This run uses the IHP SG13G2 PDK with a modified .lib file. The gates' delay, capacitance and power values were changed, so the results differ from those of the original IHP SG13G2. The other PDK files (.lef, .gds, wire RC) are unchanged.

**src/rtl/run_pkg.sv**
```systemverilog
// run_pkg: shared types and helpers for the run sequencer.
//   state_t    - 3-bit controller state encoding (also driven out on the state port)
//   run_mode_t - 2-bit run request sampled together with start
//   is_busy()  - true in the four phase states
//   entry_state() - first state of a run for a given mode
package run_pkg;

    typedef enum logic [2:0] {
        ST_IDLE    = 3'd0,
        ST_RX_IMEM = 3'd1,
        ST_RX_DMEM = 3'd2,
        ST_EXEC    = 3'd3,
        ST_TX_DMEM = 3'd4,
        ST_DONE    = 3'd5,
        ST_ERROR   = 3'd6
    } state_t;

    typedef enum logic [1:0] {
        MODE_FULL = 2'd0,
        MODE_DATA = 2'd1,
        MODE_EXEC = 2'd2,
        MODE_RSVD = 2'd3
    } run_mode_t;

    function automatic logic is_busy(input state_t s);
        return (s inside {ST_RX_IMEM, ST_RX_DMEM, ST_EXEC, ST_TX_DMEM});
    endfunction

    // The reserved mode falls back to a full load.
    function automatic state_t entry_state(input run_mode_t m);
        case (m)
            MODE_DATA: return ST_RX_DMEM;
            MODE_EXEC: return ST_EXEC;
            default:   return ST_RX_IMEM;
        endcase
    endfunction

endpackage

```
**src/rtl/run_sequencer_if.sv**
```systemverilog
// run_sequencer_if: bundles the run controller's request/handshake signals and
// the UART/processor/memory port signals.
//   slave  - seen by run_sequencer (requests, done pulses, source ports in;
//            muxed ports, pulses, descriptors and status out)
//   master - seen by the surrounding system / testbench
interface run_sequencer_if #(
    parameter int CORE_COUNT  = 2,
    parameter int REG_WIDTH   = 12,
    parameter int DMEM_ADDR_W = 12,
    parameter int IMEM_ADDR_W = 8,
    parameter int TIME_W      = 26
);
    localparam int DATA_W = CORE_COUNT * REG_WIDTH;

    // requests and phase completion
    logic                   start;
    logic [1:0]             run_mode;
    logic                   imem_rx_done;
    logic                   dmem_rx_done;
    logic                   dmem_tx_done;
    logic                   proc_done;
    logic                   rx_byte_valid;
    logic                   ins_byte_valid;
    logic                   data_byte_valid;

    // data memory ports
    logic [DMEM_ADDR_W-1:0] uart_dmem_addr;
    logic [DATA_W-1:0]      uart_dmem_wdata;
    logic                   uart_dmem_we;
    logic [DMEM_ADDR_W-1:0] proc_dmem_addr;
    logic [DATA_W-1:0]      proc_dmem_wdata;
    logic                   proc_dmem_we;
    logic [DMEM_ADDR_W-1:0] dmem_addr;
    logic [DATA_W-1:0]      dmem_wdata;
    logic                   dmem_we;

    // instruction memory ports
    logic [IMEM_ADDR_W-1:0] uart_imem_addr;
    logic [IMEM_ADDR_W-1:0] proc_imem_addr;
    logic [IMEM_ADDR_W-1:0] imem_addr;

    // control pulses, descriptors, status
    logic                   proc_start;
    logic                   tx_start;
    logic [DMEM_ADDR_W-1:0] rx_end_addr;
    logic [DMEM_ADDR_W-1:0] tx_start_addr;
    logic [DMEM_ADDR_W-1:0] tx_end_addr;
    logic [2:0]             state;
    logic                   busy;
    logic [TIME_W-1:0]      exec_cycles;
    logic                   err;
    logic [2:0]             err_state;

    modport slave (
        input  start, run_mode, imem_rx_done, dmem_rx_done, dmem_tx_done, proc_done,
        input  rx_byte_valid,
        input  uart_dmem_addr, uart_dmem_wdata, uart_dmem_we,
        input  proc_dmem_addr, proc_dmem_wdata, proc_dmem_we,
        input  uart_imem_addr, proc_imem_addr,
        output ins_byte_valid, data_byte_valid,
        output dmem_addr, dmem_wdata, dmem_we, imem_addr,
        output proc_start, tx_start,
        output rx_end_addr, tx_start_addr, tx_end_addr,
        output state, busy, exec_cycles, err, err_state
    );

    modport master (
        output start, run_mode, imem_rx_done, dmem_rx_done, dmem_tx_done, proc_done,
        output rx_byte_valid,
        output uart_dmem_addr, uart_dmem_wdata, uart_dmem_we,
        output proc_dmem_addr, proc_dmem_wdata, proc_dmem_we,
        output uart_imem_addr, proc_imem_addr,
        input  ins_byte_valid, data_byte_valid,
        input  dmem_addr, dmem_wdata, dmem_we, imem_addr,
        input  proc_start, tx_start,
        input  rx_end_addr, tx_start_addr, tx_end_addr,
        input  state, busy, exec_cycles, err, err_state
    );

endinterface

```
**src/rtl/run_sequencer_phase_watchdog.sv**
```systemverilog
// phase_watchdog: per-phase stall detector.
//   clk, rst - clock, asynchronous active-high reset
//   clear    - zero the count (any state change)
//   enable   - count this cycle (busy phases)
//   timeout  - the count steps to all-ones at the end of this cycle
// A phase that never completes therefore lasts exactly 2**WDOG_W - 1 cycles.
module phase_watchdog #(
    parameter int WDOG_W = 24
) (
    input  logic clk,
    input  logic rst,
    input  logic clear,
    input  logic enable,
    output logic timeout
);
    localparam logic [WDOG_W-1:0] ALL_ONES  = '1;
    localparam logic [WDOG_W-1:0] LAST_STEP = ~(WDOG_W'(1));

    logic [WDOG_W-1:0] count;

    // NOTE: state registers use non-blocking assignments so every flop samples
    // pre-edge values; blocking here would create order-dependent simulation.
    always_ff @(posedge clk or posedge rst) begin
        if (rst) begin
            count <= '0;
        end else if (clear) begin
            count <= '0;
        end else if (enable && (count != ALL_ONES)) begin
            count <= count + WDOG_W'(1);
        end
    end

    assign timeout = enable && (count == LAST_STEP);

endmodule

```
**src/rtl/run_sequencer.sv**
```systemverilog
// run_sequencer: top-level run controller of the multi-core matrix processor.
// Sequences instruction load, data load, execution and result upload, with
// data-only and execute-only re-runs, a per-phase watchdog and an error state.
//   clk, rst - clock, asynchronous active-high reset
//   bus      - run_sequencer_if.slave: start/run_mode request, phase done
//              pulses, UART byte strobe gating, dmem/imem arbitration,
//              proc_start/tx_start pulses, captured result descriptors,
//              state/busy/err status and the execution cycle count.
module run_sequencer
    import run_pkg::*;
#(
    parameter int CORE_COUNT   = 2,
    parameter int REG_WIDTH    = 12,
    parameter int DMEM_ADDR_W  = 12,
    parameter int IMEM_ADDR_W  = 8,
    parameter int TIME_W       = 26,
    parameter int WDOG_W       = 24,
    parameter int RX_END_LOC   = 7,
    parameter int TX_START_LOC = 5,
    parameter int TX_END_LOC   = 8
) (
    input  logic             clk,
    input  logic             rst,
    run_sequencer_if.slave   bus
);
    localparam int DATA_W = CORE_COUNT * REG_WIDTH;
    localparam logic [TIME_W-1:0] TIME_MAX = '1;

    state_t state;
    state_t state_next;
    logic   wdog_timeout;
    logic   entering_exec;
    logic   entering_tx;

    logic                   proc_start_q;
    logic                   tx_start_q;
    logic [TIME_W-1:0]      exec_q;
    logic [2:0]             err_state_q;
    logic [DMEM_ADDR_W-1:0] rx_end_q;
    logic [DMEM_ADDR_W-1:0] tx_start_q_addr;
    logic [DMEM_ADDR_W-1:0] tx_end_q;

    logic [DMEM_ADDR_W-1:0] dmem_addr_mux;
    logic [DATA_W-1:0]      dmem_wdata_mux;
    logic                   dmem_we_mux;
    logic [IMEM_ADDR_W-1:0] imem_addr_mux;

    // ------------------------------------------------------------------
    // Watchdog: restarts on every state change, counts only in busy phases.
    // ------------------------------------------------------------------
    phase_watchdog #(.WDOG_W(WDOG_W)) u_watchdog (
        .clk     (clk),
        .rst     (rst),
        .clear   (state_next != state),
        .enable  (is_busy(state)),
        .timeout (wdog_timeout)
    );

    // ------------------------------------------------------------------
    // Next-state logic. Completion is tested before the timeout so a done
    // pulse arriving in the timeout cycle still advances the run.
    // ------------------------------------------------------------------
    // NOTE: every always_comb output gets a default first, so no path can
    // leave it unassigned and infer a latch.
    always_comb begin
        state_next = state;
        case (state)
            ST_IDLE, ST_DONE: begin
                if (bus.start) state_next = entry_state(run_mode_t'(bus.run_mode));
            end
            ST_RX_IMEM: begin
                if (bus.imem_rx_done)   state_next = ST_RX_DMEM;
                else if (wdog_timeout)  state_next = ST_ERROR;
            end
            ST_RX_DMEM: begin
                if (bus.dmem_rx_done)   state_next = ST_EXEC;
                else if (wdog_timeout)  state_next = ST_ERROR;
            end
            ST_EXEC: begin
                if (bus.proc_done)      state_next = ST_TX_DMEM;
                else if (wdog_timeout)  state_next = ST_ERROR;
            end
            ST_TX_DMEM: begin
                if (bus.dmem_tx_done)   state_next = ST_DONE;
                else if (wdog_timeout)  state_next = ST_ERROR;
            end
            ST_ERROR: begin
                if (bus.start)          state_next = ST_IDLE;
            end
            default:                    state_next = ST_IDLE;
        endcase
    end

    assign entering_exec = (state_next == ST_EXEC)    && (state != ST_EXEC);
    assign entering_tx   = (state_next == ST_TX_DMEM) && (state != ST_TX_DMEM);

    // ------------------------------------------------------------------
    // State register and registered pulses/status. The start pulses are
    // flopped so they line up with the first cycle of the new phase.
    // ------------------------------------------------------------------
    always_ff @(posedge clk or posedge rst) begin
        if (rst) begin
            state        <= ST_IDLE;
            proc_start_q <= 1'b0;
            tx_start_q   <= 1'b0;
            exec_q       <= '0;
            err_state_q  <= '0;
        end else begin
            state        <= state_next;
            proc_start_q <= entering_exec;
            tx_start_q   <= entering_tx;

            // Execution timer: restart on entry, saturate instead of wrapping,
            // hold the last value between runs.
            if (entering_exec) begin
                exec_q <= '0;
            end else if ((state == ST_EXEC) && (exec_q != TIME_MAX)) begin
                exec_q <= exec_q + TIME_W'(1);
            end

            if ((state_next == ST_ERROR) && (state != ST_ERROR)) begin
                err_state_q <= state;
            end else if ((state == ST_ERROR) && (state_next == ST_IDLE)) begin
                err_state_q <= '0;
            end
        end
    end

    // ------------------------------------------------------------------
    // Result descriptors: snooped from UART writes during the data load and
    // kept across runs so an execute-only run reuses them.
    // ------------------------------------------------------------------
    always_ff @(posedge clk or posedge rst) begin
        if (rst) begin
            rx_end_q        <= '0;
            tx_start_q_addr <= '0;
            tx_end_q        <= '0;
        end else if ((state == ST_RX_DMEM) && bus.uart_dmem_we) begin
            if (bus.uart_dmem_addr == DMEM_ADDR_W'(RX_END_LOC))
                rx_end_q <= bus.uart_dmem_wdata[DMEM_ADDR_W-1:0];
            if (bus.uart_dmem_addr == DMEM_ADDR_W'(TX_START_LOC))
                tx_start_q_addr <= bus.uart_dmem_wdata[DMEM_ADDR_W-1:0];
            if (bus.uart_dmem_addr == DMEM_ADDR_W'(TX_END_LOC))
                tx_end_q <= bus.uart_dmem_wdata[DMEM_ADDR_W-1:0];
        end
    end

    // ------------------------------------------------------------------
    // Memory port arbitration: ports are parked at zero outside the phases
    // that own them, so no stray write can reach dmem.
    // ------------------------------------------------------------------
    always_comb begin
        dmem_addr_mux  = '0;
        dmem_wdata_mux = '0;
        dmem_we_mux    = 1'b0;
        imem_addr_mux  = '0;
        case (state)
            ST_RX_IMEM: begin
                imem_addr_mux  = bus.uart_imem_addr;
            end
            ST_RX_DMEM, ST_TX_DMEM: begin
                dmem_addr_mux  = bus.uart_dmem_addr;
                dmem_wdata_mux = bus.uart_dmem_wdata;
                dmem_we_mux    = bus.uart_dmem_we;
            end
            ST_EXEC: begin
                dmem_addr_mux  = bus.proc_dmem_addr;
                dmem_wdata_mux = bus.proc_dmem_wdata;
                dmem_we_mux    = bus.proc_dmem_we;
                imem_addr_mux  = bus.proc_imem_addr;
            end
            default: ;
        endcase
    end

    // ------------------------------------------------------------------
    // Output drive
    // ------------------------------------------------------------------
    assign bus.dmem_addr       = dmem_addr_mux;
    assign bus.dmem_wdata      = dmem_wdata_mux;
    assign bus.dmem_we         = dmem_we_mux;
    assign bus.imem_addr       = imem_addr_mux;
    assign bus.ins_byte_valid  = bus.rx_byte_valid && (state == ST_RX_IMEM);
    assign bus.data_byte_valid = bus.rx_byte_valid && (state == ST_RX_DMEM);
    assign bus.proc_start      = proc_start_q;
    assign bus.tx_start        = tx_start_q;
    assign bus.rx_end_addr     = rx_end_q;
    assign bus.tx_start_addr   = tx_start_q_addr;
    assign bus.tx_end_addr     = tx_end_q;
    assign bus.state           = state;
    assign bus.busy            = is_busy(state);
    assign bus.exec_cycles     = exec_q;
    assign bus.err             = (state == ST_ERROR);
    assign bus.err_state       = err_state_q;

endmodule

```
**src/flat_wrapper.sv**
```systemverilog
// flat-port wrapper written by rule: the top's interface ports become plain ports
module run_sequencer_flat import run_pkg::*;
#(
    parameter int CORE_COUNT   = 2,
    parameter int REG_WIDTH    = 12,
    parameter int DMEM_ADDR_W  = 12,
    parameter int IMEM_ADDR_W  = 8,
    parameter int TIME_W       = 26,
    parameter int WDOG_W       = 24,
    parameter int RX_END_LOC   = 7,
    parameter int TX_START_LOC = 5,
    parameter int TX_END_LOC   = 8
)
  (clk, rst, bus_start, bus_run_mode, bus_imem_rx_done, bus_dmem_rx_done, bus_dmem_tx_done, bus_proc_done, bus_rx_byte_valid, bus_uart_dmem_addr, bus_uart_dmem_wdata, bus_uart_dmem_we, bus_proc_dmem_addr, bus_proc_dmem_wdata, bus_proc_dmem_we, bus_uart_imem_addr, bus_proc_imem_addr, bus_ins_byte_valid, bus_data_byte_valid, bus_dmem_addr, bus_dmem_wdata, bus_dmem_we, bus_imem_addr, bus_proc_start, bus_tx_start, bus_rx_end_addr, bus_tx_start_addr, bus_tx_end_addr, bus_state, bus_busy, bus_exec_cycles, bus_err, bus_err_state);
  run_sequencer_if #(.CORE_COUNT(CORE_COUNT), .REG_WIDTH(REG_WIDTH), .DMEM_ADDR_W(DMEM_ADDR_W), .IMEM_ADDR_W(IMEM_ADDR_W), .TIME_W(TIME_W)) bus_i ();
  input  logic clk;
  input  logic rst;
  input wire logic [$bits(bus_i.start)-1:0] bus_start;
  input wire logic [$bits(bus_i.run_mode)-1:0] bus_run_mode;
  input wire logic [$bits(bus_i.imem_rx_done)-1:0] bus_imem_rx_done;
  input wire logic [$bits(bus_i.dmem_rx_done)-1:0] bus_dmem_rx_done;
  input wire logic [$bits(bus_i.dmem_tx_done)-1:0] bus_dmem_tx_done;
  input wire logic [$bits(bus_i.proc_done)-1:0] bus_proc_done;
  input wire logic [$bits(bus_i.rx_byte_valid)-1:0] bus_rx_byte_valid;
  input wire logic [$bits(bus_i.uart_dmem_addr)-1:0] bus_uart_dmem_addr;
  input wire logic [$bits(bus_i.uart_dmem_wdata)-1:0] bus_uart_dmem_wdata;
  input wire logic [$bits(bus_i.uart_dmem_we)-1:0] bus_uart_dmem_we;
  input wire logic [$bits(bus_i.proc_dmem_addr)-1:0] bus_proc_dmem_addr;
  input wire logic [$bits(bus_i.proc_dmem_wdata)-1:0] bus_proc_dmem_wdata;
  input wire logic [$bits(bus_i.proc_dmem_we)-1:0] bus_proc_dmem_we;
  input wire logic [$bits(bus_i.uart_imem_addr)-1:0] bus_uart_imem_addr;
  input wire logic [$bits(bus_i.proc_imem_addr)-1:0] bus_proc_imem_addr;
  output wire logic [$bits(bus_i.ins_byte_valid)-1:0] bus_ins_byte_valid;
  output wire logic [$bits(bus_i.data_byte_valid)-1:0] bus_data_byte_valid;
  output wire logic [$bits(bus_i.dmem_addr)-1:0] bus_dmem_addr;
  output wire logic [$bits(bus_i.dmem_wdata)-1:0] bus_dmem_wdata;
  output wire logic [$bits(bus_i.dmem_we)-1:0] bus_dmem_we;
  output wire logic [$bits(bus_i.imem_addr)-1:0] bus_imem_addr;
  output wire logic [$bits(bus_i.proc_start)-1:0] bus_proc_start;
  output wire logic [$bits(bus_i.tx_start)-1:0] bus_tx_start;
  output wire logic [$bits(bus_i.rx_end_addr)-1:0] bus_rx_end_addr;
  output wire logic [$bits(bus_i.tx_start_addr)-1:0] bus_tx_start_addr;
  output wire logic [$bits(bus_i.tx_end_addr)-1:0] bus_tx_end_addr;
  output wire logic [$bits(bus_i.state)-1:0] bus_state;
  output wire logic [$bits(bus_i.busy)-1:0] bus_busy;
  output wire logic [$bits(bus_i.exec_cycles)-1:0] bus_exec_cycles;
  output wire logic [$bits(bus_i.err)-1:0] bus_err;
  output wire logic [$bits(bus_i.err_state)-1:0] bus_err_state;
  assign bus_i.start = bus_start;
  assign bus_i.run_mode = bus_run_mode;
  assign bus_i.imem_rx_done = bus_imem_rx_done;
  assign bus_i.dmem_rx_done = bus_dmem_rx_done;
  assign bus_i.dmem_tx_done = bus_dmem_tx_done;
  assign bus_i.proc_done = bus_proc_done;
  assign bus_i.rx_byte_valid = bus_rx_byte_valid;
  assign bus_i.uart_dmem_addr = bus_uart_dmem_addr;
  assign bus_i.uart_dmem_wdata = bus_uart_dmem_wdata;
  assign bus_i.uart_dmem_we = bus_uart_dmem_we;
  assign bus_i.proc_dmem_addr = bus_proc_dmem_addr;
  assign bus_i.proc_dmem_wdata = bus_proc_dmem_wdata;
  assign bus_i.proc_dmem_we = bus_proc_dmem_we;
  assign bus_i.uart_imem_addr = bus_uart_imem_addr;
  assign bus_i.proc_imem_addr = bus_proc_imem_addr;
  assign bus_ins_byte_valid = bus_i.ins_byte_valid;
  assign bus_data_byte_valid = bus_i.data_byte_valid;
  assign bus_dmem_addr = bus_i.dmem_addr;
  assign bus_dmem_wdata = bus_i.dmem_wdata;
  assign bus_dmem_we = bus_i.dmem_we;
  assign bus_imem_addr = bus_i.imem_addr;
  assign bus_proc_start = bus_i.proc_start;
  assign bus_tx_start = bus_i.tx_start;
  assign bus_rx_end_addr = bus_i.rx_end_addr;
  assign bus_tx_start_addr = bus_i.tx_start_addr;
  assign bus_tx_end_addr = bus_i.tx_end_addr;
  assign bus_state = bus_i.state;
  assign bus_busy = bus_i.busy;
  assign bus_exec_cycles = bus_i.exec_cycles;
  assign bus_err = bus_i.err;
  assign bus_err_state = bus_i.err_state;
  run_sequencer #(.CORE_COUNT(CORE_COUNT), .REG_WIDTH(REG_WIDTH), .DMEM_ADDR_W(DMEM_ADDR_W), .IMEM_ADDR_W(IMEM_ADDR_W), .TIME_W(TIME_W), .WDOG_W(WDOG_W), .RX_END_LOC(RX_END_LOC), .TX_START_LOC(TX_START_LOC), .TX_END_LOC(TX_END_LOC)) u_core (.clk(clk), .rst(rst), .bus(bus_i));
endmodule
```
**config.mk**
```make
export PLATFORM = ihp-sg13g2
export DESIGN_NAME = run_sequencer_flat
export DESIGN_NICKNAME = d
export VERILOG_FILES = /design/src/rtl/run_pkg.sv /design/src/rtl/run_sequencer_if.sv /design/src/rtl/run_sequencer_phase_watchdog.sv /design/src/rtl/run_sequencer.sv /design/src/flat_wrapper.sv
export SDC_FILE = /design/constraint.sdc
export NUM_CORES = 1
export LEC_CHECK = 0
export BUFFER_PORTS_ARGS = -buffer_cell sg13g2_buf_1
export CORE_MARGIN = 20
export CORE_UTILIZATION = 25
export DETAILED_ROUTE_END_ITERATION = 10
export LIB_FILES = /design/modified/sg13g2_stdcell_typ_1p20V_25C.lib
export PLACE_DENSITY = 0.43
export SYNTH_ARGS = -nofsm -noshare
export SYNTH_HDL_FRONTEND = slang
export SYNTH_SLANG_ARGS = --single-unit
```
**constraint.sdc**
```tcl
create_clock -name clk -period 5.2 [get_ports clk]
set_clock_uncertainty 0.15 [all_clocks]
set_input_delay 1.04 -clock clk [delete_from_list [all_inputs] [get_ports clk]]
set_output_delay 1.04 -clock clk [all_outputs]
set_load 0.1 [all_outputs]
```
**ihp-sg13g2_excerpts/config.mk**
```make
# Excerpt of ihp-sg13g2/config.mk
# A value set with ?= is a default, which the design's own settings replace.
export DONT_USE_CELLS += \
sg13g2_lgcp_1 \
sg13g2_sighold \
sg13g2_slgcp_1 \
sg13g2_dfrbp_2
export CORE_MARGIN ?= 17.5
export PLACE_DENSITY ?= 0.65
export MIN_ROUTING_LAYER    ?= Metal2
export MAX_ROUTING_LAYER    ?= Metal5
```
**ihp-sg13g2_excerpts/tech.lef**
```lef
# Excerpt of ihp-sg13g2/lef/sg13g2_tech.lef
LAYER Metal2
  TYPE ROUTING ;
  DIRECTION VERTICAL ;
  PITCH 0.48 ;
  WIDTH 0.20 ;
END Metal2
LAYER Metal3
  TYPE ROUTING ;
  DIRECTION HORIZONTAL ;
  PITCH 0.42 ;
  WIDTH 0.20 ;
END Metal3
LAYER Metal4
  TYPE ROUTING ;
  DIRECTION VERTICAL ;
  PITCH 0.48 ;
  WIDTH 0.20 ;
END Metal4
LAYER Metal5
  TYPE ROUTING ;
  DIRECTION HORIZONTAL ;
  PITCH 0.42 ;
  WIDTH 0.20 ;
END Metal5
# Excerpt of ihp-sg13g2/lef/sg13g2_stdcell.lef
SITE CoreSite
  CLASS CORE ;
  SIZE 0.48 BY 3.78 ;
END CoreSite
```
**ihp-sg13g2_excerpts/setRC.tcl**
```tcl
# Excerpt of ihp-sg13g2/setRC.tcl
# kohm/um and pF/um, for estimates until the routed wires are extracted.
set_layer_rc -layer Metal2 -resistance 2.53519E-03 -capacitance 1.69121E-04
set_layer_rc -layer Metal3 -resistance 1.54329E-03 -capacitance 1.82832E-04
set_layer_rc -layer Metal4 -resistance 6.31424E-04 -capacitance 1.66454E-04
set_layer_rc -layer Metal5 -resistance 6.84051E-04 -capacitance 8.57431E-05
set_wire_rc -signal -resistance 2.07259E-03 -capacitance 1.73072E-04
set_wire_rc -clock -resistance 2.48603E-03 -capacitance 1.44812E-04
```
**ihp-sg13g2_excerpts/modified/cells.lib**
```liberty
/* modified .lib (not the original values) */
/* Excerpt of the modified library that the flow read. Cells: for some kinds of gate, the type with
   the most total area after synthesis of run 1. It also covers part of the worst setup path after
   layout of run 1. Some of that path's arcs have their delay table, with only the index points near
   the path's slews and loads. Of an arc's conditions, only those that set its delay on the path are
   kept. The other tables are samples, cut to their first index points. Other cells, attributes and
   tables are omitted. */
/* /design/modified/sg13g2_stdcell_typ_1p20V_25C.lib (modified) */
library (sg13g2_stdcell_typ_1p20V_25C) {
  delay_model : table_lookup;
  capacitive_load_unit (1,pf);
  leakage_power_unit : "1pW";
  time_unit : "1ns";
  voltage_unit : "1V";
  nom_voltage : 1.2;
  power_lut_template (POWER_7x7ds1) {
    variable_1 : input_transition_time;
    variable_2 : total_output_net_capacitance;
  }
  lu_table_template (TIMING_DELAY_7x7ds1) {
    variable_1 : input_net_transition;
    variable_2 : total_output_net_capacitance;
  }
  power_lut_template (passive_POWER_7x1ds1) {
    variable_1 : input_transition_time;
  }
  cell (sg13g2_a22oi_1) {
    area : 10.8486;
    cell_leakage_power : 113.869;
    pin (Y) {
      direction : "output";
      function : "!((A1*A2)+(B1*B2))";
      timing () {
        related_pin : "A2";
        timing_sense : negative_unate;
        timing_type : combinational;
        when : "(A1 * B1)";
        cell_fall (TIMING_DELAY_7x7ds1) {
          index_1 ("0.174, 0.3294");
          index_2 ("0.001, 0.0234");
          values ( \
            "0.0634299, 0.13654", \
            "0.0822125, 0.171107" \
          );
        }
      }
      internal_power () {
        related_pin : "B2";
        rise_power (POWER_7x7ds1) {
          index_1 ("0.0186, 0.0966");
          index_2 ("0.001, 0.0234");
          values ( \
            "0.00200005, 0.00218891", \
            "0.00179538, 0.00201414" \
          );
        }
      }
    }
    pin (A1) {
      direction : "input";
      capacitance : 0.0036933;
    }
    pin (A2) {
      direction : "input";
      capacitance : 0.00368387;
    }
    pin (B1) {
      direction : "input";
      capacitance : 0.00361507;
    }
    pin (B2) {
      direction : "input";
      capacitance : 0.00358831;
    }
  }
  cell (sg13g2_and2_1) {
    area : 9.072;
    cell_leakage_power : 88.0704;
    pin (X) {
      direction : "output";
      function : "(A*B)";
      timing () {
        related_pin : "A";
        timing_sense : positive_unate;
        timing_type : combinational;
        cell_rise (TIMING_DELAY_7x7ds1) {
          index_1 ("0.0186, 0.0966");
          index_2 ("0.001, 0.0234");
          values ( \
            "0.0676235, 0.137784", \
            "0.100457, 0.17161" \
          );
        }
      }
    }
    pin (A) {
      direction : "input";
      capacitance : 0.00264426;
    }
    pin (B) {
      direction : "input";
      capacitance : 0.00263756;
    }
  }
  cell (sg13g2_buf_1) {
    area : 7.2576;
    cell_leakage_power : 76.1187;
    pin (X) {
      direction : "output";
      function : "A";
      timing () {
        related_pin : "A";
        timing_sense : positive_unate;
        timing_type : combinational;
        cell_rise (TIMING_DELAY_7x7ds1) {
          index_1 ("0.0186, 0.0966, 0.174, 0.3294, 0.6408");
          index_2 ("0.001, 0.0234, 0.039, 0.0648, 0.108, 0.18");
          values ( \
            "0.057653, 0.133765, 0.184314, 0.26775, 0.407124, 0.639413", \
            "0.0962502, 0.173104, 0.223735, 0.30704, 0.446628, 0.678804", \
            "0.120394, 0.198104, 0.248638, 0.332084, 0.471484, 0.704012", \
            "0.154173, 0.235137, 0.285576, 0.368645, 0.507882, 0.740184", \
            "0.199585, 0.288849, 0.338856, 0.421819, 0.560539, 0.792693" \
          );
        }
      }
    }
    pin (A) {
      direction : "input";
      capacitance : 0.00248973;
    }
  }
  cell (sg13g2_dfrbpq_1) {
    area : 48.9888;
    cell_leakage_power : 576.883;
    pin (Q) {
      direction : "output";
      function : "IQ";
      timing () {
        related_pin : "CLK";
        timing_sense : non_unate;
        timing_type : rising_edge;
        cell_rise (TIMING_DELAY_7x7ds1) {
          index_1 ("0.0186, 0.0966, 0.174");
          index_2 ("0.001, 0.0234");
          values ( \
            "0.142244, 0.201616", \
            "0.176434, 0.236329", \
            "0.199792, 0.259578" \
          );
        }
      }
    }
    pin (CLK) {
      direction : "input";
      capacitance : 0.00360058;
      internal_power () {
        rise_power (passive_POWER_7x1ds1) {
          index_1 ("0.0186, 0.0966");
          values ( \
            "0.00983165, 0.00948784" \
          );
        }
      }
    }
    pin (D) {
      direction : "input";
      capacitance : 0.00184551;
    }
    pin (RESET_B) {
      direction : "input";
      capacitance : 0.00661266;
    }
    ff (IQ,IQN) {
      clear : "RESET_B'";
      clocked_on : "CLK";
      next_state : "D";
    }
  }
  cell (sg13g2_inv_1) {
    area : 5.4432;
    cell_leakage_power : 66.1534;
    pin (Y) {
      direction : "output";
      function : "!(A)";
      timing () {
        related_pin : "A";
        timing_sense : negative_unate;
        timing_type : combinational;
        cell_rise (TIMING_DELAY_7x7ds1) {
          index_1 ("0.0186, 0.0966, 0.174");
          index_2 ("0.001, 0.0234");
          values ( \
            "0.0135727, 0.056032", \
            "0.02629, 0.0840701", \
            "0.0326431, 0.10628" \
          );
        }
        cell_fall (TIMING_DELAY_7x7ds1) {
          index_1 ("0.0966, 0.174, 0.3294");
          index_2 ("0.001, 0.0234");
          values ( \
            "0.0261916, 0.077781", \
            "0.0332685, 0.100251", \
            "0.0422189, 0.133874" \
          );
        }
      }
    }
    pin (A) {
      direction : "input";
      capacitance : 0.00326889;
    }
  }
  cell (sg13g2_mux2_1) {
    area : 18.144;
    cell_leakage_power : 261.119;
    pin (X) {
      direction : "output";
      function : "(!S*A0)+(S*A1)";
      timing () {
        related_pin : "A0";
        timing_sense : positive_unate;
        timing_type : combinational;
        cell_rise (TIMING_DELAY_7x7ds1) {
          index_1 ("0.0186, 0.0966");
          index_2 ("0.001, 0.0234, 0.039");
          values ( \
            "0.0715415, 0.135491, 0.175688", \
            "0.103701, 0.167952, 0.208236" \
          );
        }
      }
      internal_power () {
        related_pin : "S";
        rise_power (POWER_7x7ds1) {
          index_1 ("0.0186, 0.0966, 0.174");
          index_2 ("0.001, 0.0234");
          values ( \
            "0.00471992, 0.00491783", \
            "0.00467242, 0.0048603", \
            "0.0046562, 0.00480726" \
          );
        }
      }
    }
    pin (A0) {
      direction : "input";
      capacitance : 0.00308641;
    }
    pin (A1) {
      direction : "input";
      capacitance : 0.00320192;
    }
    pin (S) {
      direction : "input";
      capacitance : 0.00560584;
    }
  }
  cell (sg13g2_nand2_1) {
    area : 7.2576;
    cell_leakage_power : 106.432;
    pin (Y) {
      direction : "output";
      function : "!(A*B)";
      timing () {
        related_pin : "A";
        timing_sense : negative_unate;
        timing_type : combinational;
        cell_rise (TIMING_DELAY_7x7ds1) {
          index_1 ("0.0186, 0.0966");
          index_2 ("0.001, 0.0234, 0.039");
          values ( \
            "0.0145395, 0.0555906, 0.0832614", \
            "0.0279716, 0.0828883, 0.111546" \
          );
        }
      }
    }
    pin (A) {
      direction : "input";
      capacitance : 0.00282821;
    }
    pin (B) {
      direction : "input";
      capacitance : 0.00291856;
    }
  }
  cell (sg13g2_nor2_1) {
    area : 7.2576;
    pin (Y) {
      direction : "output";
      function : "!(A+B)";
      timing () {
        related_pin : "A";
        timing_sense : negative_unate;
        timing_type : combinational;
        cell_rise (TIMING_DELAY_7x7ds1) {
          index_1 ("0.0186, 0.0966");
          index_2 ("0.039, 0.0648, 0.108");
          values ( \
            "0.204903, 0.320486, 0.514082", \
            "0.229414, 0.345465, 0.539306" \
          );
        }
      }
    }
    pin (A) {
      direction : "input";
      capacitance : 0.00361841;
    }
    pin (B) {
      direction : "input";
      capacitance : 0.00347368;
    }
  }
  cell (sg13g2_nor3_1) {
    area : 9.072;
    cell_leakage_power : 108.396;
    pin (Y) {
      direction : "output";
      function : "!(A+B+C)";
    }
    pin (A) {
      direction : "input";
      capacitance : 0.00358307;
    }
    pin (B) {
      direction : "input";
      capacitance : 0.00359649;
    }
    pin (C) {
      direction : "input";
      capacitance : 0.00344952;
    }
  }
  cell (sg13g2_o21ai_1) {
    area : 9.072;
    cell_leakage_power : 81.0496;
    pin (Y) {
      direction : "output";
      function : "!((A1+A2)*B1)";
      timing () {
        related_pin : "A1";
        timing_sense : negative_unate;
        timing_type : combinational;
        cell_rise (TIMING_DELAY_7x7ds1) {
          index_1 ("0.0186, 0.0966");
          index_2 ("0.001, 0.0234, 0.039");
          values ( \
            "0.0601573, 0.201264, 0.297886", \
            "0.0858135, 0.230429, 0.327305" \
          );
        }
      }
    }
    pin (A1) {
      direction : "input";
      capacitance : 0.00448416;
    }
    pin (A2) {
      direction : "input";
      capacitance : 0.004443;
    }
    pin (B1) {
      direction : "input";
      capacitance : 0.00426881;
    }
  }
  cell (sg13g2_or3_1) {
    area : 12.7008;
    cell_leakage_power : 102.415;
    pin (X) {
      direction : "output";
      function : "(A+B+C)";
      timing () {
        related_pin : "A";
        timing_sense : positive_unate;
        timing_type : combinational;
        cell_rise (TIMING_DELAY_7x7ds1) {
          index_1 ("0.0186, 0.0966, 0.174");
          index_2 ("0.001, 0.0234");
          values ( \
            "0.0677842, 0.138807", \
            "0.110714, 0.182151", \
            "0.139901, 0.212484" \
          );
        }
      }
    }
    pin (A) {
      direction : "input";
      capacitance : 0.00358004;
    }
    pin (B) {
      direction : "input";
      capacitance : 0.00348813;
    }
    pin (C) {
      direction : "input";
      capacitance : 0.00331625;
    }
  }
  cell (sg13g2_xor2_1) {
    area : 14.5152;
    cell_leakage_power : 206.995;
    pin (X) {
      direction : "output";
      function : "(A^B)";
      timing () {
        related_pin : "A";
        timing_sense : non_unate;
        timing_type : combinational;
        cell_rise (TIMING_DELAY_7x7ds1) {
          index_1 ("0.0186, 0.0966, 0.174");
          index_2 ("0.001, 0.0234");
          values ( \
            "0.0440446, 0.143", \
            "0.0655047, 0.167825", \
            "0.0786375, 0.188723" \
          );
        }
      }
    }
    pin (A) {
      direction : "input";
      capacitance : 0.00517074;
    }
    pin (B) {
      direction : "input";
      capacitance : 0.00462205;
    }
  }
}
```
The following results are with the modified .lib, not the original.
# Use of the excerpt's cells after synthesis of run 1
[synth_cell_usage]
columns = ["lib_cell", "n", "area_um2"]
rows = [
  ["dfrbpq_1", 94, 4604.9],
  ["mux2_1", 37, 671.3],
  ["a22oi_1", 40, 433.9],
  ["o21ai_1", 42, 381.0],
  ["inv_1", 66, 359.3],
  ["nor3_1", 36, 326.6],
  ["nand2_1", 44, 319.3],
  ["nor2_1", 40, 290.3],
  ["xor2_1", 20, 290.3],
  ["buf_1", 27, 196.0],
  ["and2_1", 17, 154.2],
  ["or3_1", 3, 38.1],
  ["other types (22)", 141, 1694.6],
  ["total", 607, 9760.0],
]

# Worst setup path after layout of run 1, arc by arc
# With extracted wires. A load is pins plus wire; the timer also models wire resistance, so a delay can differ from the table's value at that load.
[layout_path_start]
kind = "register -> output"
launch_clk_at_ns = 0.3700
[layout_path_arcs]
columns = ["lib_cell", "arc", "edges", "input_wire_delay_ns", "in_slew_ns", "output_load_pF", "cell_delay_ns", "out_arrival_ns"]
rows = [
  ["dfrbpq_1", "CLK -> Q", "rise -> rise", 0.0000, 0.0369, 0.0234, 0.2095, 0.5794],
  ["buf_1", "A -> X", "rise -> rise", 0.0002, 0.0918, 0.0219, 0.1653, 0.7449],
  ["inv_1", "A -> Y", "rise -> fall", 0.0001, 0.1122, 0.0184, 0.0698, 0.8148],
  ["nor2_1", "A -> Y", "fall -> rise", 0.0001, 0.0551, 0.0581, 0.3010, 1.1160],
  ["buf_1", "A -> X", "rise -> rise", 0.0007, 0.3770, 0.0295, 0.2626, 1.3793],
  ["buf_1", "A -> X", "rise -> rise", 0.0010, 0.1486, 0.0389, 0.2399, 1.6202],
  ["a22oi_1", "A2 -> Y", "rise -> fall", 0.0003, 0.1902, 0.0039, 0.0752, 1.6956],
  ["inv_1", "A -> Y", "fall -> rise", 0.0000, 0.0453, 0.0036, 0.0235, 1.7192],
  ["buf_1", "A -> X", "rise -> rise", 0.0000, 0.0183, 0.1042, 0.3937, 2.1129],
]
[layout_capture]
arrival_time_ns = 2.1146
required_time_ns = 4.0100
slack_ns = 1.8954

The following results are with the modified .lib, not the original.
==> metrics.txt, run 1 <==
# TYPE chip_impl_metric gauge
chip_impl_info{name="root_buf_cell",value="buf_8"} 1
chip_impl_metric{name="post_route_cells_drive_above_1_share",unit="%"} 3.40
chip_impl_metric{name="synth_cell_type_count",unit=""} 34
chip_impl_metric{name="final_core_utilization",unit="%"} 31.7
chip_impl_info{name="cts_tree",value="built"} 1
chip_impl_metric{name="die_height",unit="um"} 238
chip_impl_metric{name="path_clk_slew",unit="ps"} 40
chip_impl_metric{name="antennaDiodeCount",unit=""} 0
chip_impl_metric{name="place_ws",unit="ps"} 2250
chip_impl_info{name="synth.top_cells.by_count",value="dfrbpq_1, inv_1, nand2_1"} 1
chip_impl_metric{name="seq_cells_post_synth",unit=""} 94
chip_impl_metric{name="die-area",unit="um^2"} 56500
chip_impl_metric{name="timing.setup.tns",unit="ps"} 0
chip_impl_metric{name="cts.htree.levels",unit=""} 4
chip_impl_metric{name="post_dp_cell_area",unit="um^2"} 11300
chip_impl_metric{name="holdPathStages",unit=""} 2
chip_impl_metric{name="final_period_minus_worst_setup_slack",unit="ps"} 3300
chip_impl_metric{name="dr.pass1.iters",unit=""} 4
chip_impl_metric{name="syn_inst",unit=""} 607
chip_impl_metric{name="power_density",unit="nW/um^2"} 265
chip_impl_info{name="synth.most_common_cell",value="dfrbpq_1"} 1
chip_impl_metric{name="synth_area",unit="um^2"} 9760
chip_impl_metric{name="grt_antenna_before_repair",unit=""} 0
chip_impl_info{name="failed_checks",value="fanout limit"} 1
chip_impl_metric{name="syn_avg_cell_area",unit="um^2"} 16.1
chip_impl_info{name="worst_setup_path_start_kind",value="flip-flop"} 1
chip_impl_metric{name="timing.hold.ws",unit="ps"} 105
chip_impl_info{name="end_kind",value="primary output"} 1
chip_impl_metric{name="die_w",unit="um"} 238
chip_impl_metric{name="synth_fp_nets",unit=""} 707
chip_impl_metric{name="wl_metal2",unit="um"} 12700
chip_impl_metric{name="number_of_rows_in_the_core_area",unit=""} 51
chip_impl_metric{name="clock_tree.buffer_depth",unit=""} 2
chip_impl_metric{name="sw_frac_of_total",unit="%"} 53.7
chip_impl_metric{name="grt_start_max_net_pins",unit=""} 17
chip_impl_info{name="timing.setup.critical_path_class",value="flip-flop to primary output"} 1
chip_impl_metric{name="vdd.ir_drop.worst",unit="mV"} 5.51
chip_impl_info{name="run_status",value="finished, violations left"} 1
chip_impl_metric{name="place.port_buffers",unit=""} 218
chip_impl_metric{name="finalWorstSetupSlack",unit="ps"} 1900
chip_impl_info{name="synth_ff_type",value="dfrbpq_1"} 1
chip_impl_metric{name="cts.repair_timing.setup_buffer_count",unit=""} 0
chip_impl_metric{name="groute.usage.overall",unit="%"} 6.03
chip_impl_metric{name="place_hpwl",unit="um"} 21200
chip_impl_metric{name="internal-power",unit="mW"} 1.48
chip_impl_metric{name="cts-buffers-inserted",unit=""} 17
chip_impl_metric{name="postRouteWirelength",unit="um"} 25800
chip_impl_metric{name="timing_worst_slew_pin_value",unit="ps"} 588
chip_impl_info{name="worstReg2RegStart",value="u_core.bus.state[1]"} 1
chip_impl_metric{name="clock.fmax",unit="GHz"} 0.303
chip_impl_metric{name="average_wire_per_cell_in_the_routed_design",unit="um"} 30.2
chip_impl_metric{name="route.detailed.drc",unit=""} 0
chip_impl_metric{name="finalCritPeriodShare",unit="%"} 63.5
chip_impl_metric{name="cp.arrival",unit="ps"} 2110
chip_impl_info{name="rsz0062_at_grt",value="no"} 1
chip_impl_metric{name="share_seq_of_total_power",unit="%"} 30.3
chip_impl_metric{name="worstPathMaxFanout",unit=""} 8
chip_impl_metric{name="cp_data_required_time",unit="ps"} 4010
chip_impl_metric{name="metal3WireLength",unit="um"} 12800
chip_impl_metric{name="slew_headroom",unit="%"} 76.5
chip_impl_metric{name="grt_pass1_wl",unit="um"} 38800
chip_impl_info{name="worst_hold_path_type",value="flip-flop to flip-flop"} 1
chip_impl_metric{name="via_count_of_the_first_global_routing_pass",unit=""} 5297
chip_impl_metric{name="synthDominantCellAreaShare",unit="%"} 47.2
chip_impl_metric{name="insertion_delay",unit="ps"} 380
chip_impl_metric{name="gp_congestion",unit=""} 0.639
chip_impl_info{name="startpoint",value="u_core.bus.state[1]"} 1
chip_impl_metric{name="core-area",unit="um^2"} 38000
chip_impl_metric{name="clkPwrFrac",unit="%"} 18.9
chip_impl_metric{name="route.detailed.vias_per_inst",unit=""} 5.90
chip_impl_metric{name="routed-wl-metal4",unit="um"} 256
chip_impl_metric{name="cell_count_after_placement",unit=""} 834
chip_impl_info{name="min-delay-start",value="u_core.bus.exec_cycles[25]"} 1
chip_impl_metric{name="vias",unit=""} 5031
chip_impl_metric{name="worst_r2r_path_depth",unit=""} 9
chip_impl_metric{name="io-pin-count",unit=""} 219
chip_impl_info{name="synth.area.top_cells",value="dfrbpq_1, mux2_1, a22oi_1"} 1
chip_impl_metric{name="detail_route.iter0.violations",unit=""} 173
chip_impl_info{name="synth_top_cell_by_area",value="dfrbpq_1"} 1
chip_impl_metric{name="route.antenna.remaining_nets",unit=""} 0
chip_impl_metric{name="postCtsHoldBufs",unit=""} 0
chip_impl_metric{name="hold_violations",unit=""} 0
chip_impl_metric{name="clock_sinks",unit=""} 94
chip_impl_metric{name="pins_over_their_fanout_limit",unit=""} 1
chip_impl_metric{name="final_non_filler_cells",unit=""} 853
chip_impl_metric{name="initial_core_util",unit="%"} 25.7
chip_impl_metric{name="final_instance_area",unit="um^2"} 12000
chip_impl_metric{name="synth_sequential_area_ratio",unit="%"} 47.2
chip_impl_metric{name="totalPowerFinal",unit="mW"} 3.19
chip_impl_metric{name="report.final.setup_viol",unit=""} 0
chip_impl_metric{name="combPwrFrac",unit="%"} 50.7
chip_impl_metric{name="power.leakage",unit="nW"} 1240
chip_impl_metric{name="drv.max_cap_violation_count",unit=""} 0
chip_impl_metric{name="cts_resized",unit=""} 0
chip_impl_metric{name="fin_nets",unit=""} 953
chip_impl_metric{name="yosys_warnings",unit=""} 1
chip_impl_metric{name="tap_cells",unit=""} 0
chip_impl_metric{name="syn_to_final_growth",unit="%"} 23.3
chip_impl_metric{name="maxSlewViolCount",unit=""} 0
chip_impl_metric{name="grt.overflow.total",unit=""} 0
chip_impl_metric{name="total_switching_power",unit="mW"} 1.71
-- routing by layer --
| layer | GRT usage [%] | vias up | part of all wire (%) |
|---|---|---|---|
| Metal5 | 0 | - | 0.0078 |
| Metal3 | 10.6 | 52 | 50 |
| Metal4 | 0.115 | 2 | 0.99 |
| Metal2 | 13.7 | 2307 | 49 |
| Metal1 | - | 2670 | - |
-- logic make-up (layout without fill, tap and decap cells) --
kind of cell,count (synthesis),in the layout,share of synthesized area (%)
compound gates,106,106,10.9
flops,94,94,47.2
mux,37,37,6.88
simple gates,233,233,22.1
xor+xnor,32,32,4.76
buf+inv,105,351,8.14
-- worst max-delay path, stage by stage, from the launching register on --
cell	delay, ps
dfrbpq_1	210
buf_1	170
inv_1	70
nor2_1	300
buf_1	260
buf_1	240
a22oi_1	80
inv_1	20
buf_1	390
-- cells in the final DEF (no fill, tap or decap) --
| master | instances |
|---|---|
| buf_1 | 263 |
| dfrbpq_1 | 94 |
| inv_1 | 66 |
| nand2_1 | 44 |
| o21ai_1 | 42 |
| nor2_1 | 40 |
| a22oi_1 | 40 |
| mux2_1 | 37 |
| nor3_1 | 36 |
| nand4_1 | 22 |
| xor2_1 | 20 |
| nand3_1 | 19 |
| a21oi_1 | 17 |
| and2_1 | 17 |
| buf_16 | 16 |
| xnor2_1 | 12 |
| nor4_1 | 10 |
| and4_1 | 8 |
| nand2b_1 | 8 |
| and3_1 | 7 |
| nor2b_1 | 4 |
| or2_1 | 4 |
| and4_2 | 4 |
| or3_1 | 3 |
| nand3b_1 | 3 |
| a221oi_1 | 3 |
| a21o_1 | 3 |
| buf_2 | 3 |
| or4_1 | 2 |
| buf_4 | 2 |
| nor3_2 | 1 |
| or2_2 | 1 |
| a21o_2 | 1 |
| buf_8 | 1 |
-- cell type report --
| type | instances | area, um^2 |
|---|---|---|
| repair buffers | 266 | 1940 |
| inverters | 66 | 359 |
| multi-input cells | 408 | 4360 |
| fillers | 2548 | 26000 |
| clock buffers | 19 | 778 |
| flip-flops and latches | 94 | 4600 |
-- power by group through the flow --
stage | sequential, mW | combinational (mW) | clock [mW]
after floorplan | 1.11 | 1.22 | 0
after global placement | 0.978 | 1.64 | 0
after detailed placement | 0.978 | 1.63 | 0
after CTS | 0.968 | 1.63 | 0.620
after global routing | 0.973 | 1.72 | 0.648
final | 0.967 | 1.62 | 0.604
-- flip-flops by register name, summed over array words and instances (netlist names) --
register / cells
u_core.bus.err_state: 3
u_core.bus.exec_cycles: 26
u_core.bus.proc_start: 1
u_core.bus.rx_end_addr: 12
u_core.bus.state: 3
u_core.bus.tx_end_addr: 12
u_core.bus.tx_start: 1
u_core.bus.tx_start_addr: 12
u_core.u_watchdog.count: 24
-- final timing paths --
path	to	slack [ps]
max	bus_dmem_addr[6]	1900
max reg2reg	u_core.bus.exec_cycles[8]	2730
max in group asynchronous	u_core.bus.state[2]	2840
min in group asynchronous	u_core.bus.exec_cycles[9]	810
min	u_core.bus.exec_cycles[25]	100
min reg2reg	u_core.bus.exec_cycles[25]	100
Power figures use the tool's default switching activity.
==> inputs of run 2 (changes only) <==
clock period = 3.3 ns   (was 5.2 ns; I/O delays follow)
The following results are with the modified .lib, not the original.
==> run 2 against run 1 <==
Compared with the run above: the flow still finishes with violations (fanout limit); clock power rose by 56%; largest power group unchanged; routed wire length shrank 0.82%; critical endpoint is now bus_dmem_addr[7]; design area grew 2.5%.
==> metrics.txt, run 2 (synthesis results as in run 1) <==
# TYPE chip_impl_metric gauge
chip_impl_metric{name="core-area",unit="um^2"} 38000
chip_impl_metric{name="place.port_buffers",unit=""} 218
chip_impl_metric{name="drv.max_cap_violation_count",unit=""} 0
chip_impl_metric{name="max_stage_delay",unit="ps"} 250
chip_impl_metric{name="die-area",unit="um^2"} 56500
chip_impl_metric{name="power.leakage",unit="nW"} 1230
chip_impl_metric{name="grt_antenna_before_repair",unit=""} 0
chip_impl_metric{name="slew_headroom",unit="%"} 77.4
chip_impl_metric{name="postRouteWirelength",unit="um"} 25600
chip_impl_info{name="final_cell_mix",value="buf_1, dfrbpq_1, inv_1"} 1
chip_impl_metric{name="die_w",unit="um"} 238
chip_impl_metric{name="gp_congestion",unit=""} 0.634
chip_impl_metric{name="initial_core_util",unit="%"} 25.7
chip_impl_metric{name="path_clk_slew",unit="ps"} 40
chip_impl_metric{name="clock.fmax",unit="GHz"} 0.370
chip_impl_metric{name="vias",unit=""} 4958
chip_impl_metric{name="place_ws",unit="ps"} 915
chip_impl_metric{name="clock_tree.buffer_depth",unit=""} 2
chip_impl_metric{name="fillerInstances",unit=""} 2516
chip_impl_metric{name="grt_start_max_net_pins",unit=""} 17
chip_impl_metric{name="postCtsHoldBufs",unit=""} 0
chip_impl_metric{name="timing.hold.ws",unit="ps"} 113
chip_impl_metric{name="antennaDiodeCount",unit=""} 0
chip_impl_metric{name="timing_worst_slew_pin_value",unit="ps"} 567
chip_impl_metric{name="hold_violations",unit=""} 0
chip_impl_metric{name="finalCritPeriodShare",unit="%"} 81.8
chip_impl_metric{name="post_route_cells_drive_above_1_share",unit="%"} 8.07
chip_impl_metric{name="via_count_of_the_first_global_routing_pass",unit=""} 5176
chip_impl_info{name="timing.setup.critical_path_class",value="flip-flop to primary output"} 1
chip_impl_metric{name="report.final.setup_viol",unit=""} 0
chip_impl_metric{name="fin_nets",unit=""} 955
chip_impl_info{name="worst_setup_path_start_kind",value="flip-flop"} 1
chip_impl_metric{name="cts_resized",unit=""} 0
chip_impl_metric{name="io-pin-count",unit=""} 219
chip_impl_metric{name="largest_register_ffs",unit=""} 26
chip_impl_metric{name="final_period_minus_worst_setup_slack",unit="ps"} 2700
chip_impl_info{name="rsz0062_at_grt",value="no"} 1
chip_impl_metric{name="average_wire_per_cell_in_the_routed_design",unit="um"} 29.9
chip_impl_metric{name="die_height",unit="um"} 238
chip_impl_metric{name="cts.htree.levels",unit=""} 4
chip_impl_metric{name="place_hpwl",unit="um"} 21200
chip_impl_info{name="crit_top_cell",value="buf_1"} 1
chip_impl_metric{name="power_density",unit="nW/um^2"} 421
chip_impl_info{name="run_status",value="finished, violations left"} 1
chip_impl_info{name="crit_path_cells",value="buf_1 > nand2b_1 > nor2_1 > buf_1 > buf_1 > a22oi_1 > inv_1 > buf_2"} 1
chip_impl_info{name="cts_tree",value="built"} 1
chip_impl_metric{name="syn_to_final_growth",unit="%"} 26.5
chip_impl_info{name="crit_slowest_cell",value="nor2_1"} 1
chip_impl_metric{name="grt.overflow.total",unit=""} 0
chip_impl_info{name="root_buf_cell",value="buf_8"} 1
chip_impl_metric{name="tap_cells",unit=""} 0
chip_impl_metric{name="finalWorstSetupSlack",unit="ps"} 599
chip_impl_metric{name="route.antenna.remaining_nets",unit=""} 0
chip_impl_metric{name="grt_pass1_wl",unit="um"} 38500
chip_impl_metric{name="cp_data_required_time",unit="ps"} 2490
chip_impl_metric{name="detail_route.iter0.violations",unit=""} 205
chip_impl_metric{name="groute.usage.overall",unit="%"} 5.96
chip_impl_metric{name="clock_sinks",unit=""} 94
chip_impl_metric{name="route.detailed.drc",unit=""} 0
chip_impl_metric{name="cts-buffers-inserted",unit=""} 17
chip_impl_metric{name="number_of_rows_in_the_core_area",unit=""} 51
chip_impl_metric{name="timing.setup.tns",unit="ps"} 0
chip_impl_metric{name="maxSlewViolCount",unit=""} 0
chip_impl_metric{name="dr.pass1.iters",unit=""} 4
chip_impl_info{name="failed_checks",value="fanout limit"} 1
chip_impl_metric{name="worstPathMaxFanout",unit=""} 8
chip_impl_metric{name="vdd.ir_drop.worst",unit="mV"} 10.2
chip_impl_metric{name="pins_over_their_fanout_limit",unit=""} 1
chip_impl_metric{name="cts.repair_timing.setup_buffer_count",unit=""} 0
chip_impl_info{name="layout_commonest_cell",value="buf_1"} 1
chip_impl_metric{name="cp.arrival",unit="ps"} 1890
chip_impl_info{name="worst_hold_path_type",value="flip-flop to flip-flop"} 1
chip_impl_metric{name="insertion_delay",unit="ps"} 370
chip_impl_info{name="end_kind",value="primary output"} 1
chip_impl_metric{name="route.detailed.vias_per_inst",unit=""} 5.80
[run 2: cell count changes in the layout (fill, tap and decap cells not counted), sizes merged]
cell / delta
buf: +2
[run 2: layout make-up]
class / count / area (um^2) / area share, %
inverter: 66 / 359 / 2.91
timing repair buffer: 268 / 2240 / 18.2
sequential: 94 / 4600 / 37.3
clock buffer: 19 / 778 / 6.30
multi-input combinational: 408 / 4360 / 35.3
[run 2: per-stage QoR]
step	area (um^2)	std cells	utilization, %	power [mW]
after CTS	12300	855	32.5	5.24
after floorplan	9760	607	-	3.67
after detailed placement	11600	836	30.4	4.29
after global placement	11600	836	30.4	4.31
final	12300	855	32.5	5.19
after global routing	12300	855	32.5	5.43
[run 2: final timing paths]
path / from / to / slack (ps) / depth (start not counted)
max: u_core.bus.state[0] / bus_dmem_addr[7] / 600 / 8
min: u_core.u_watchdog.count[23] / u_core.u_watchdog.count[23] / 110 / 2
max reg2reg: u_core.bus.state[0] / u_core.bus.exec_cycles[8] / 1020 / 9
min reg2reg: u_core.u_watchdog.count[23] / u_core.u_watchdog.count[23] / 110 / 2
max in group asynchronous: rst / u_core.bus.err_state[0] / 1740 / 5
min in group asynchronous: rst / u_core.u_watchdog.count[12] / 460 / 2
[run 2: critical path: cells and delay by family (launching register included)]
| kind | cells | cell delay [ps] |
|---|---|---|
| flops | 1 | 220 |
| buf+inv | 5 | 910 |
| compound gates | 1 | 80 |
| simple gates | 2 | 320 |
[run 2: layer usage]
| layer | up-vias | GRT usage, % | share of wire [%] | routed length [um] |
|---|---|---|---|---|
| Metal2 | 2246 | 13.4 | 50 | 12700 |
| Metal5 | - | 0 | 0 | 0 |
| Metal3 | 44 | 10.7 | 49 | 12600 |
| Metal4 | 0 | 0.0764 | 1.2 | 297 |
| Metal1 | 2668 | - | - | - |
[run 2: power by group]
group          internal, mW  switching, mW
registers              1.47         0.0546
logic                 0.467           2.26
clock network         0.543          0.398
total                  2.48           2.71
==> inputs of run 3 (changes only) <==
PLACE_DENSITY = 0.45   (was 0.43)
clock period = 2.2 ns   (was 3.3 ns; I/O delays follow)
The following results are with the modified .lib, not the original.
==> run 3 against run 2 <==
Compared with the run above: the flow still finishes with violations (fanout limit); utilization grew 1.7 points; via count grew 2.8%; count of clock-buffer cells in the layout is the same; design area grew 5.1%; die area is the same; setup slack lost 500 ps; hold slack lost 4.5 ps; global-route usage grew 0.32 points.
==> metrics.txt, run 3 (synthesis results as in run 1) <==
# TYPE chip_impl_metric gauge
chip_impl_metric{name="timing_worst_slew_pin_value",unit="ps"} 547
chip_impl_metric{name="place_hpwl",unit="um"} 22500
chip_impl_metric{name="tap_cells",unit=""} 0
chip_impl_metric{name="totalPowerFinal",unit="mW"} 8.32
chip_impl_info{name="failed_checks",value="fanout limit"} 1
chip_impl_metric{name="fillerInstances",unit=""} 2493
chip_impl_metric{name="io-pin-count",unit=""} 219
chip_impl_metric{name="metal3WireLength",unit="um"} 13500
chip_impl_info{name="layout_commonest_cell",value="buf_1"} 1
chip_impl_metric{name="die_w",unit="um"} 238
chip_impl_metric{name="vias",unit=""} 5099
chip_impl_info{name="worst_setup_path_start_kind",value="flip-flop"} 1
chip_impl_metric{name="hold_violations",unit=""} 0
chip_impl_metric{name="cts-buffers-inserted",unit=""} 17
chip_impl_metric{name="path_clk_slew",unit="ps"} 40
chip_impl_metric{name="core-area",unit="um^2"} 38000
chip_impl_metric{name="wl_metal2",unit="um"} 12900
chip_impl_metric{name="gp_congestion",unit=""} 0.639
chip_impl_metric{name="worstPathMaxFanout",unit=""} 8
chip_impl_info{name="crit_slowest_cell",value="dfrbpq_1"} 1
chip_impl_info{name="critical_path.top_delay_family",value="buffers and inverters"} 1
chip_impl_metric{name="groute.usage.overall",unit="%"} 6.28
chip_impl_info{name="worst_hold_path_type",value="flip-flop to flip-flop"} 1
chip_impl_info{name="crit_path_cells",value="buf_2 > buf_2 > buf_2 > buf_1 > nand2_1 > a21oi_1 > buf_4"} 1
chip_impl_metric{name="report.final.setup_viol",unit=""} 0
chip_impl_metric{name="largest_register_ffs",unit=""} 26
chip_impl_info{name="run_status",value="finished, violations left"} 1
chip_impl_info{name="cts_tree",value="built"} 1
chip_impl_metric{name="final_instance_area",unit="um^2"} 13000
chip_impl_metric{name="routed-wl-metal4",unit="um"} 257
chip_impl_metric{name="post_dp_cell_area",unit="um^2"} 12200
chip_impl_metric{name="power_density",unit="nW/um^2"} 641
chip_impl_metric{name="grt_pass1_wl",unit="um"} 40400
chip_impl_metric{name="maxSlewViolCount",unit=""} 0
chip_impl_info{name="final_cell_mix",value="buf_1, dfrbpq_1, inv_1"} 1
chip_impl_metric{name="grt_start_max_net_pins",unit=""} 17
chip_impl_metric{name="power.leakage",unit="nW"} 1210
chip_impl_metric{name="number_of_rows_in_the_core_area",unit=""} 51
chip_impl_info{name="root_buf_cell",value="buf_8"} 1
chip_impl_metric{name="postCtsHoldBufs",unit=""} 0
chip_impl_metric{name="die_height",unit="um"} 238
chip_impl_info{name="crit_top_cell",value="buf_2"} 1
chip_impl_metric{name="initial_core_util",unit="%"} 25.7
chip_impl_metric{name="finalCritPeriodShare",unit="%"} 95.6
chip_impl_metric{name="clock_tree.buffer_depth",unit=""} 2
chip_impl_metric{name="slew_headroom",unit="%"} 78.2
chip_impl_metric{name="route.detailed.vias_per_inst",unit=""} 5.83
chip_impl_metric{name="cts.htree.levels",unit=""} 4
chip_impl_metric{name="route.antenna.remaining_nets",unit=""} 0
chip_impl_metric{name="clock.fmax",unit="GHz"} 0.476
chip_impl_metric{name="vdd.ir_drop.worst",unit="mV"} 7.50
chip_impl_metric{name="post_route_cells_drive_above_1_share",unit="%"} 10.2
chip_impl_metric{name="fin_nets",unit=""} 975
chip_impl_metric{name="max_stage_delay",unit="ps"} 210
chip_impl_metric{name="final_period_minus_worst_setup_slack",unit="ps"} 2100
chip_impl_metric{name="die-area",unit="um^2"} 56500
chip_impl_metric{name="postRouteWirelength",unit="um"} 26600
chip_impl_metric{name="via_count_of_the_first_global_routing_pass",unit=""} 5397
chip_impl_metric{name="pins_over_their_fanout_limit",unit=""} 1
chip_impl_info{name="timing.setup.critical_path_class",value="flip-flop to primary output"} 1
chip_impl_metric{name="cp.arrival",unit="ps"} 1510
chip_impl_metric{name="drv.max_cap_violation_count",unit=""} 0
chip_impl_metric{name="insertion_delay",unit="ps"} 370
chip_impl_metric{name="average_wire_per_cell_in_the_routed_design",unit="um"} 30.4
chip_impl_metric{name="cp_data_required_time",unit="ps"} 1610
chip_impl_metric{name="grt_antenna_before_repair",unit=""} 0
chip_impl_metric{name="clock_sinks",unit=""} 94
chip_impl_metric{name="dr.pass1.iters",unit=""} 4
chip_impl_metric{name="cp.buffers_inverters",unit=""} 5
chip_impl_metric{name="syn_to_final_growth",unit="%"} 33.0
chip_impl_metric{name="place.port_buffers",unit=""} 218
chip_impl_metric{name="antennaDiodeCount",unit=""} 0
chip_impl_metric{name="route.detailed.drc",unit=""} 0
chip_impl_info{name="end_kind",value="primary output"} 1
chip_impl_metric{name="grt.overflow.total",unit=""} 0
chip_impl_metric{name="detail_route.iter0.violations",unit=""} 157
## run 3: cell types whose count changed in the layout (fill, tap and decap cells not counted), sizes merged
cell	before	now
buf	287	307
## run 3: per-stage QoR
stage	hold slack [ps]	worst slack [ps]	cells	utilization, %	setup TNS (ps)
global placement	102	340	855	31.9	0
finish	108	97.8	875	34.1	0
global route	124	-3.41	875	34.1	-3.65
detailed placement	98.3	334	856	32.0	0
CTS	108	20.5	875	34.1	0
floorplan	82.5	48.5	607	-	0
## run 3: worst paths after layout
check,start,end,slack (ps),cells after the start
worst max-delay path,u_core.bus.state[1],bus_imem_addr[6],100,7
worst min-delay path,u_core.bus.err_state[0],u_core.bus.err_state[0],110,2
worst max register to register,u_core.bus.state[0],u_core.u_watchdog.count[1],430,10
worst min register to register,u_core.bus.err_state[0],u_core.bus.err_state[0],110,2
max in group asynchronous,rst,u_core.bus.tx_end_addr[5],870,6
min in group asynchronous,rst,u_core.bus.tx_start_addr[7],210,2
## run 3: area by class of cell
type	instances	area [um^2]	share of cell area, %
clock buffers	19	778	6.00
inverters	66	359	2.77
multi-input cells	408	4370	33.7
flip-flops and latches	94	4600	35.5
repair buffers	288	2870	22.1
## run 3: tightest hold or removal path, delay by kind of cell (launching register included)
family,cells,cell delay [ps]
AOI/OAI and AO/OA,1,40
DFF,1,170
and+or+nand+nor,1,20
## run 3: report_power, final
| group | switching, mW | internal (mW) | total, mW |
|---|---|---|---|
| clock | 0.605 | 0.814 | 1.42 |
| sequential | 0.0769 | 2.20 | 2.28 |
| combinational | 3.53 | 1.09 | 4.62 |
| total | 4.21 | 4.11 | 8.32 |
## run 3: repair_timing
action,4_1_cts,5_1_grt
gates resized for setup,7,4
endpoints found under the hold margin,0,0
setup endpoints to repair,6,21
setup buffers,0,0
## run 3: metal layers
metal   vias up  share of wire, %  GRT usage (%)
Metal4        0              0.97         0.0535
Metal1     2713                 -              -
Metal5        -                 0              0
Metal2     2349                48           13.7
Metal3       37                51           11.5
